[src/rtl/button_process_unit.sv]
// Debounces a raw mechanical button and emits one registered clock pulse per press.
// Define BUTTON_AUTO_REPEAT_EN to add auto-repeat pulses while the button stays held.
module button_process_unit #(
  parameter int sim = 0
) (
  input  logic clk,
  input  logic reset,
  input  logic ButtonIn,
  output logic ButtonOut
);

  localparam int unsigned cnt_w = 20;
  localparam logic [cnt_w-1:0] n_last = (sim != 0) ? 20'd99 : 20'd999_999;

`ifdef BUTTON_AUTO_REPEAT_EN
  localparam int unsigned rpt_w = 26;
  localparam logic [rpt_w-1:0] d_last = (sim != 0) ? 26'd299 : 26'd49_999_999;
  localparam logic [rpt_w-1:0] r_last = (sim != 0) ? 26'd99  : 26'd9_999_999;
`endif

  typedef enum logic [1:0] {
    IDLE        = 2'd0,
    PRESS_CHK   = 2'd1,
    PRESSED     = 2'd2,
    RELEASE_CHK = 2'd3
  } state_t;

  state_t           state;
  logic [cnt_w-1:0] cnt;
  logic             sync_ff;
  logic             sync_in;

`ifdef BUTTON_AUTO_REPEAT_EN
  logic [rpt_w-1:0] rpt_cnt;
  logic             rpt_first;
`endif

  // Synchronizer, debounce FSM and registered pulse output in one clocked process.
  always_ff @(posedge clk) begin
    if (reset) begin
      sync_ff   <= 1'b0;
      sync_in   <= 1'b0;
      state     <= IDLE;
      cnt       <= '0;
      ButtonOut <= 1'b0;
`ifdef BUTTON_AUTO_REPEAT_EN
      rpt_cnt   <= '0;
      rpt_first <= 1'b1;
`endif
    end else begin
      sync_ff   <= ButtonIn;
      sync_in   <= sync_ff;
      ButtonOut <= 1'b0;
      case (state)
        IDLE: begin
          cnt <= '0;
          if (sync_in) state <= PRESS_CHK;
        end
        PRESS_CHK: begin
          if (!sync_in) begin
            state <= IDLE;
            cnt   <= '0;
          end else if (cnt == n_last) begin
            state     <= PRESSED;
            cnt       <= '0;
            ButtonOut <= 1'b1;
`ifdef BUTTON_AUTO_REPEAT_EN
            rpt_cnt   <= '0;
            rpt_first <= 1'b1;
`endif
          end else begin
            cnt <= cnt + 20'd1;
          end
        end
        PRESSED: begin
          cnt <= '0;
          if (!sync_in) begin
            state <= RELEASE_CHK;
          end
`ifdef BUTTON_AUTO_REPEAT_EN
          // First repeat after D held clocks, then one every R clocks.
          else if ((rpt_first && rpt_cnt == d_last) || (!rpt_first && rpt_cnt == r_last)) begin
            ButtonOut <= 1'b1;
            rpt_cnt   <= '0;
            rpt_first <= 1'b0;
          end else begin
            rpt_cnt <= rpt_cnt + 26'd1;
          end
`endif
        end
        RELEASE_CHK: begin
          if (sync_in) begin
            state <= PRESSED;
            cnt   <= '0;
          end else if (cnt == n_last) begin
            state <= IDLE;
            cnt   <= '0;
`ifdef BUTTON_AUTO_REPEAT_EN
            rpt_cnt   <= '0;
            rpt_first <= 1'b1;
`endif
          end else begin
            cnt <= cnt + 20'd1;
          end
        end
        default: begin
          state <= IDLE;
          cnt   <= '0;
        end
      endcase
    end
  end

endmodule

[config.mk]
export PLATFORM = ihp-sg13g2
export DESIGN_NAME = button_process_unit
export DESIGN_NICKNAME = d
export VERILOG_FILES = /design/src/rtl/button_process_unit.sv
export SDC_FILE = /design/constraint.sdc
export NUM_CORES = 1
export LEC_CHECK = 0
export BUFFER_PORTS_ARGS = -buffer_cell sg13g2_buf_2
export CAP_MARGIN = 10
export CORE_MARGIN = 17
export CORE_UTILIZATION = 40
export DETAILED_ROUTE_END_ITERATION = 7
export GPL_TIMING_DRIVEN = 0
export PLACE_DENSITY = 0.56
export SETUP_SLACK_MARGIN = 0.5
export SKIP_CTS_REPAIR_TIMING = 1
export SLEW_MARGIN = 20
export SYNTH_ARGS = -nofsm -noshare
export SYNTH_HDL_FRONTEND = slang
export SYNTH_SLANG_ARGS = --single-unit
[constraint.sdc]
create_clock -name clk -period 3.1 [get_ports clk]
set_input_delay 0.31 -clock clk [delete_from_list [all_inputs] [get_ports clk]]
set_output_delay 0.31 -clock clk [all_outputs]
set_load 0.05 [all_outputs]
==> impl_metrics.json, run 1 <==
{
  "status": "completed",
  "cp.arrival_ns": 1.45,
  "p_sw_share_pct": 13.09,
  "ios": 4,
  "clock_power_share_pct": 23.1,
  "via_count": 896,
  "cts_sinks": 25,
  "internal-power_mw": 0.5002,
  "postRouteAntennaNets": 0,
  "dp_hpwl_mm": 2.276,
  "worst-r2r-cell-count": 6,
  "die_y_um": 109.5,
  "grt_pass1_wl_mm": 5.342,
  "worst_path_largest_cell_delay_ns": 0.31,
  "combPwrFrac_pct": 1.1,
  "cp-end-kind": "flop",
  "fin_cells": 166,
  "rr_endpoint": "cnt[18]",
  "via_per_inst": 5.398,
  "seq_area_frac_synth_pct": 53.78,
  "criticalPathCategory": "reg2reg",
  "top_usage_layer": "Metal2",
  "grt-ovfl-total": 0,
  "rrSetupSlack_ns": 1.70,
  "setup_slack_ns": 1.704,
  "core.rowCount": 19,
  "ys_types": 23,
  "cts_tree": "done",
  "use_metal3_pct": 6.001,
  "grt_use_metal2_pct": 10.41,
  "cts_max_level": 2,
  "core_area_mm2": 0.005378,
  "grt_pass1_vias": 942,
  "drive_gt1_share_pct": 7.831,
  "clock.fmax_ghz": 0.7163,
  "finalPower_mw": 0.5758,
  "tns_ns": 0,
  "dpl-instance-area_mm2": 0.002508,
  "layout.nets": 168,
  "clk_latency_ns": 0.19,
  "drv_fanout": 0,
  "dieArea_mm2": 0.01198,
  "wl_mm": 2.985,
  "start_util_pct": 42.34,
  "slew_viol_final": 0,
  "synth_ff_type": "dfrbpq_1",
  "cp.required_ns": 3.15,
  "p_sw_mw": 0.07540,
  "setup_viol": 0,
  "routedWlPerCell_um": 17.98,
  "synth_seq_cells": 25,
  "dp_cells": 158,
  "fin_crit_ns": 1.396,
  "whs_path_depth": 2,
  "power_density_mw_per_mm2": 221.8,
  "drc": 0,
  "cts_made_buffers": 5,
  "syn_area_mm2": 0.002277,
  "grt_usage_pct": 3.955,
  "synth_cells": 127,
  "grt_max_degree": 9,
  "design_area_mm2": 0.002596,
  "firstDrtPassIters": 4,
  "hp-class": "in2reg",
  "fin_crit_sh_pct": 45.04,
  "nWellTaps": 0,
  "port_buffers": 3,
  "maxCapViolations": 0,
  "slew_headroom_pct": 88.11,
  "seq_power_share_pct": 75.8,
  "dieWidth_um": 109.5,
  "clockBufferDepth": 2,
  "peakVddDrop_mv": 0.9418,
  "dpl_worst_slack_ns": 1.707,
  "rsz0062_at_grt": "false",
  "slowest_stage": "nor4_2",
  "finalHoldViolCount": 0,
  "fill_cells": 321,
  "tightest_slew_ns": 0.2982,
  "avgSynthCellArea_um2": 17.93,
  "cp_max_fo": 8,
  "cts_root_buffer": "buf_4",
  "area_delta_synth_final_pct": 14.02,
  "grt_use_metal4_pct": 0,
  "finClkSkew_ns": 0.003389,
  "min_from": "reset",
  "leakagePower_nw": 181.1,
  "whs_endpoint": "sync_in",
  "antenna_found_initial": 0,
  "dr.first_iter.drc_count": 83,
  "cp-start-kind": "flop",
  "ys_warn_count": 1,
  "r2r_start": "cnt[6]",
  "crit_chain": "nand4_1 -> buf_2 -> buf_1 -> nor4_2 -> mux2_1 -> nor4_1",
  "n_antenna_cell": 0,
  "cp_num_buf_inv": 2,
  "path_clk_slew_ns": 0.05,
  "gp_congestion": 0.4531,
  "crit_family": "simple AND/OR/NAND/NOR gates"
}
[flip-flops by register name, indices dropped and copies added, names as in the netlist]
register,flops
sync_in,1
sync_ff,1
cnt,20
state,2
ButtonOut,1
[per-layer routing]
layer / wire length (um) / vias up
Metal5: 0 / -
Metal4: 33 / 0
Metal3: 1270 / 17
Metal2: 1681 / 376
Metal1: - / 503
[cell usage after synthesis, types with 2 or more instances]
master	instances	share of area (%)
xor2_1	3	1.9
nand2_1	5	1.6
and2_1	3	1.2
nor4_2	2	1.9
nand2b_1	2	0.80
nand4_1	6	2.9
and3_1	3	1.7
inv_1	7	1.7
nor2_1	20	6.4
dfrbpq_1	25	54
nor3_1	7	2.8
or2_1	2	0.80
mux2_1	4	3.2
nor2b_1	3	1.2
xnor2_1	14	8.9
buf_1	3	0.96
nor4_1	9	4.3
nand3_1	4	1.6
[layout make-up]
cell class	count	area, um^2	area share, %
timing repair buffer	7	56.25	2.166
sequential	25	1225	47.17
tie	25	181.4	6.988
multi-input combinational	89	961.6	37.04
clock inverter	3	16.33	0.6289
inverter	7	38.10	1.468
buffer	5	45.36	1.747
clock buffer	5	72.58	2.795
[power by group through the flow]
stage               clock, mW  sequential (mW)  combinational [mW]
CTS                     0.140            0.436             0.00585
finish                  0.133            0.436             0.00623
global route            0.152            0.436             0.00739
global placement            0            0.443             0.00572
detailed placement          0            0.443             0.00585
floorplan                   0            0.442             0.00437
[cell usage in the layout, fill, tap and decap left out]
cell      count
nand3_1       4
xnor2_1      14
nor4_1        9
buf_1         7
dfrbpq_1     25
inv_1        10
tiehi        25
buf_4         6
and4_1        1
nor3_1        7
nand2b_1      2
nor4_2        2
buf_2         4
and2_1        3
mux2_1        4
nor2b_1       3
xor2_1        3
nand2_1       5
and3_1        3
nand4_1       6
or2_1         2
nor2_1       20
nor2_2        1
[how the worst max path moves through the flow]
| stage | from | slack [ns] | cells past startpoint | end |
|---|---|---|---|---|
| detailed placement | cnt[6] | 1.71 | 6 | cnt[18] |
| global route | cnt[6] | 1.52 | 6 | cnt[17] |
| floorplan | cnt[6] | 1.99 | 5 | cnt[18] |
| global placement | cnt[6] | 1.84 | 5 | cnt[19] |
| finish | cnt[6] | 1.70 | 6 | cnt[18] |
| CTS | cnt[6] | 1.68 | 6 | cnt[18] |
[metrics by stage]
stage	hold slack [ns]	util (%)
2_1_floorplan	0.2432	-
3_3_place_gp	0.2526	46.09
3_5_place_dp	0.2560	46.63
4_1_cts	0.2573	48.28
5_1_grt	0.2531	48.28
6_report	0.2643	48.28
[cells by family after synthesis]
family,after synthesis,share of synthesized area [%]
xor gates and xnor gates,17,10.84
muxes,4,3.187
other,1,0.3187
DFF,25,53.78
buffers and inverters,12,3.665
and+or+nand+nor,68,28.21
Power figures use the tool's default switching activity.
==> run 2, diff against run 1 <==
- ABC_AREA: unset -> 1
- clock period: 3.1 -> 1.3 ns (I/O delays scaled with it)
==> impl_metrics.json, run 2 <==
{
  "status": "finished with violations",
  "violations": "setup timing",
  "peakVddDrop_mv": 4.550,
  "reg_top3": "cnt (20), state (2)",
  "yosysTopAreaCell": "dfrbpq_1",
  "synthTopCellsByArea": "dfrbpq_1 59%, nor2_1 6.6%, nor3_1 6.5%",
  "slew_viol_final": 0,
  "via_per_inst": 4.811,
  "grt_pass1_vias": 829,
  "ys_types": 24,
  "drc": 0,
  "finClkSkew_ns": 0.004122,
  "dr.first_iter.drc_count": 33,
  "finalHoldViolCount": 0,
  "synth_cells": 126,
  "gp_congestion": 0.4615,
  "firstDrtPassIters": 4,
  "die_y_um": 106.3,
  "maxCapViolations": 0,
  "path_clk_slew_ns": 0.05,
  "cp-end-kind": "flop",
  "criticalPathCategory": "reg2reg",
  "synth_seq_cells": 25,
  "dpl-instance-area_mm2": 0.002315,
  "start_util_pct": 42.67,
  "grt_usage_pct": 3.845,
  "cp_max_fo": 4,
  "synth_top_cell_area_share_pct": 58.59,
  "wl_metal3_mm": 1.193,
  "grt-ovfl-total": 0,
  "wl_mm": 3.207,
  "fill_cells": 279,
  "layout.nets": 198,
  "cts_root_buffer": "buf_4",
  "core.rowCount": 18,
  "fin_crit_sh_pct": 135.6,
  "syn_area_mm2": 0.002090,
  "design_area_mm2": 0.002829,
  "antenna_found_initial": 0,
  "setup_slack_ns": -0.4628,
  "avgSynthCellArea_um2": 16.59,
  "metal4_length_um": 29,
  "finalPower_mw": 1.400,
  "cp.arrival_ns": 1.83,
  "via_count": 943,
  "cp.required_ns": 1.37,
  "tightest_slew_ns": 0.1721,
  "dieWidth_um": 106.3,
  "cts_tree": "done",
  "drive_gt1_share_pct": 27.04,
  "routedWlPerCell_um": 16.36,
  "fin_hold_ws_ns": 0.07029,
  "n_antenna_cell": 0,
  "area_delta_synth_final_pct": 35.33,
  "core_area_mm2": 0.004899,
  "hp-class": "in2reg",
  "multi_input_area_um2": 840.1,
  "clockBufferDepth": 2,
  "clk_latency_ns": 0.20,
  "seq_area_frac_synth_pct": 58.59,
  "ys_warn_count": 1,
  "cts_made_buffers": 5,
  "cts_max_level": 2,
  "postRouteAntennaNets": 0,
  "cts_sinks": 25,
  "nWellTaps": 0,
  "slew_headroom_pct": 93.14,
  "ios": 4,
  "synth_commonest_cells": "25 x dfrbpq_1, 20 x inv_1, 19 x nor2_1",
  "synth_most_common_cell": "dfrbpq_1",
  "clock.fmax_ghz": 0.5673,
  "cp-start-kind": "flop",
  "rsz0062_at_grt": "true",
  "synth_ff_type": "dfrbpq_1",
  "dp_hpwl_mm": 2.123,
  "grt_max_degree": 9,
  "mostFrequentLayoutCells": "32 x buf_1, 25 x tiehi, 19 x dfrbpq_1",
  "dieArea_mm2": 0.01130,
  "wl_metal2_mm": 1.984,
  "leakagePower_nw": 139.4,
  "drv_fanout": 0,
  "seq_area_mm2": 0.001236,
  "fin_crit_ns": 1.763,
  "port_buffers": 3,
  "final_common_cell": "buf_1",
  "grt_pass1_wl_mm": 4.644,
  "power_density_mw_per_mm2": 494.9,
  "setup_viol": 9,
  "largest-register": "cnt",
  "largest_register_ffs": 20
}
[run 2: cell types whose count changed after synthesis, moves of 6 or more]
cell	previous run	this run
nor3_1	7	15
nand2_1	5	11
nor4_1	9	3
inv_1	7	20
xnor2_1	14	2
[run 2: final cells by class]
type                       count  share of cell area, %
clock inverter                 3                 0.5773
multi-input combinational     78                  29.70
clock buffer                   5                  2.566
sequential                    25                  43.68
timing repair buffer          38                  11.42
inverter                      21                  4.811
buffer                         1                 0.8339
tie                           25                  6.414
[run 2: metrics by stage]
step,setup TNS (ns),utilization (%),worst slack (ns),cells
after floorplan,-1.068,-,-0.2759,150
after global placement,-2.664,47.11,-0.5215,153
after detailed placement,-3.154,47.26,-0.5934,154
after CTS,-3.311,49.07,-0.6159,162
after global routing,-3.908,57.74,-0.6053,196
final,-2.587,57.74,-0.4628,196
[run 2: per-layer routing]
metal / part of all wire (%) / up-vias / global-route usage, %
Metal3: 37 / 6 / 5.685
Metal4: 0.90 / 0 / 0
Metal2: 62 / 400 / 10.25
Metal1: - / 537 / -
Metal5: 0 / - / 0
[run 2: final timing paths]
path,to,slack [ns],cells past startpoint,start
min,sync_in,0.07,2,reset
max,cnt[17],-0.46,13,cnt[0]
max reg2reg,cnt[17],-0.46,13,cnt[0]
min reg2reg,cnt[0],0.27,1,cnt[0]
[run 2: worst max-delay path: stages, from the launching register on]
cell and delay, ns:
dfrbpq_2 0.20, nand2_2 0.06, nor3_2 0.12, nand4_1 0.12
buf_2 0.12, nor3_2 0.13, nand3_1 0.18, nor3_2 0.13
nand3_1 0.16, buf_1 0.11, nor2_2 0.08, and2_1 0.11
nor2_1 0.04, nor3_2 0.07
[run 2: logic make-up after synthesis]
kind of cell	synth area share [%]
buf+inv	6.424
simple gates	31.08
xor+xnor	1.389
other cells	0.3472
flops	58.59
compound gates	2.170
[run 2: power by group]
part	internal, mW	switching [mW]
registers	1.05	0.00347
clock network	0.149	0.170
logic	0.0112	0.0199
==> run 3, diff against run 2 <==
- SKIP_CTS_REPAIR_TIMING: 1 -> unset
==> impl_metrics.json, run 3 (same netlist as run 2, synthesis figures left out) <==
{
  "dp_cells": 154,
  "hold_buffers": 0,
  "nWellTaps": 0,
  "grt_max_degree": 9,
  "setup_viol": 8,
  "criticalPathCategory": "reg2reg",
  "final_common_cell": "buf_1",
  "finalPower_mw": 1.396,
  "power_density_mw_per_mm2": 471.9,
  "path_clk_slew_ns": 0.05,
  "multi_input_area_um2": 809.2,
  "dp_hpwl_mm": 2.123,
  "grt_pass1_wl_mm": 5.191,
  "core_area_mm2": 0.004899,
  "cts_sinks": 25,
  "n_antenna_cell": 0,
  "cp.required_ns": 1.38,
  "drc": 0,
  "cts_tree": "done",
  "peakVddDrop_mv": 3.840,
  "antenna_found_initial": 0,
  "cp.arrival_ns": 1.78,
  "drv_fanout": 0,
  "routedWlPerCell_um": 17.35,
  "via_count": 1052,
  "cts_root_buffer": "buf_4",
  "reg_top3": "cnt (20), state (2)",
  "fin_crit_ns": 1.704,
  "clockBufferDepth": 2,
  "gp_congestion": 0.4615,
  "postRouteAntennaNets": 0,
  "core.rowCount": 18,
  "cp-start-kind": "flop",
  "setup_slack_ns": -0.4037,
  "hp-class": "in2reg",
  "firstDrtPassIters": 4,
  "dieArea_mm2": 0.01130,
  "dieWidth_um": 106.3,
  "port_buffers": 3,
  "violations": "setup timing",
  "finalHoldViolCount": 0,
  "wl_mm": 3.713,
  "rsz0062_at_grt": "true",
  "fin_cells": 214,
  "slew_headroom_pct": 93.29,
  "slew_viol_final": 0,
  "grt_usage_pct": 4.294,
  "largest-register": "cnt",
  "via_per_inst": 4.916,
  "die_y_um": 106.3,
  "clock.fmax_ghz": 0.5870,
  "dr.first_iter.drc_count": 58,
  "cts_made_buffers": 5,
  "fin_crit_sh_pct": 131.1,
  "maxCapViolations": 0,
  "fill_cells": 274,
  "finClkSkew_ns": 0.002397,
  "grt-ovfl-total": 0,
  "seq_area_mm2": 0.001236,
  "clk_latency_ns": 0.19,
  "start_util_pct": 42.67,
  "cts_max_level": 2,
  "layout.nets": 216,
  "leakagePower_nw": 131.7,
  "drive_gt1_share_pct": 26.64,
  "cp-end-kind": "flop",
  "cp_max_fo": 2,
  "ios": 4,
  "largest_register_ffs": 20,
  "status": "finished with violations",
  "grt_pass1_vias": 905,
  "mostFrequentLayoutCells": "42 x buf_1, 25 x tiehi, 19 x dfrbpq_1",
  "tightest_slew_ns": 0.1682,
  "area_delta_synth_final_pct": 41.49
}
## run 3: changes by cell type in the layout (fill, tap and decap cells not counted), moves of 2 or more
cell    delta
buf_1     +10
buf_2      +5
buf_4      +2
buf_8      +2
nor3_1     +2
nor3_2     -2
## run 3: per-layer routing
metal   global-route usage [%]  part of all wire (%)  vias to the layer above  routed length, um
Metal3                   6.014                    37                       19               1376
Metal1                       -                     -                      571                  -
Metal4                       0                   3.2                        0                117
Metal5                       0                     0                        -                  0
Metal2                   11.89                    60                      462               2220
## run 3: critical path, cell delays in order (launching register included)
cell	delay (ns)
dfrbpq_2	0.22
inv_8	0.03
buf_1	0.06
buf_1	0.06
buf_1	0.06
buf_1	0.07
buf_1	0.07
buf_1	0.07
buf_1	0.06
buf_1	0.06
buf_1	0.06
buf_1	0.06
buf_1	0.06
buf_1	0.06
buf_1	0.06
buf_1	0.07
buf_1	0.07
buf_1	0.06
buf_1	0.07
buf_2	0.08
xnor2_1	0.10
nor2_1	0.05
## run 3: cell type report
| cell class | instances | area share (%) |
|---|---|---|
| plain buffers | 1 | 0.3067 |
| clock buffers | 5 | 2.454 |
| clock inverters | 3 | 0.5521 |
| inverters | 21 | 4.969 |
| multi-input cells | 78 | 27.36 |
| flip-flops and latches | 25 | 41.78 |
| tie cells | 25 | 6.135 |
| repair buffers | 56 | 16.44 |
## run 3: repair_timing
| item | 4_1_cts | 5_1_grt |
|---|---|---|
| endpoints found under the setup margin | 22 | 23 |
| gates resized for setup | 14 | 23 |
| setup buffers | 21 | 31 |
| pin swaps | 13 | 17 |
## run 3: final timing paths
kind	start	end	slack (ns)	cells past startpoint
min reg2reg	sync_ff	sync_in	0.27	1
max reg2reg	cnt[2]	cnt[2]	-0.40	21
max	cnt[2]	cnt[2]	-0.40	21
min	reset	sync_in	0.07	2
## run 3: where the power goes
part	switching, mW	internal [mW]
sequential	0.00283	1.05
clock	0.169	0.149
combinational	0.0187	0.00956
total	0.191	1.20
## run 3: metrics by stage
| step | setup TNS [ns] | util (%) | setup slack [ns] | hold WS (ns) | area, um^2 |
|---|---|---|---|---|---|
| detailed placement | -3.154 | 47.26 | -0.5934 | 0.2565 | 2315 |
| global route | -3.400 | 60.37 | -0.5404 | 0.06452 | 2957 |
| global placement | -2.664 | 47.11 | -0.5215 | 0.2528 | 2308 |
| finish | -2.200 | 60.37 | -0.4037 | 0.07205 | 2957 |
| CTS | -2.039 | 53.48 | -0.4065 | 0.06612 | 2620 |
| floorplan | -1.068 | - | -0.2759 | 0.1828 | 2281 |
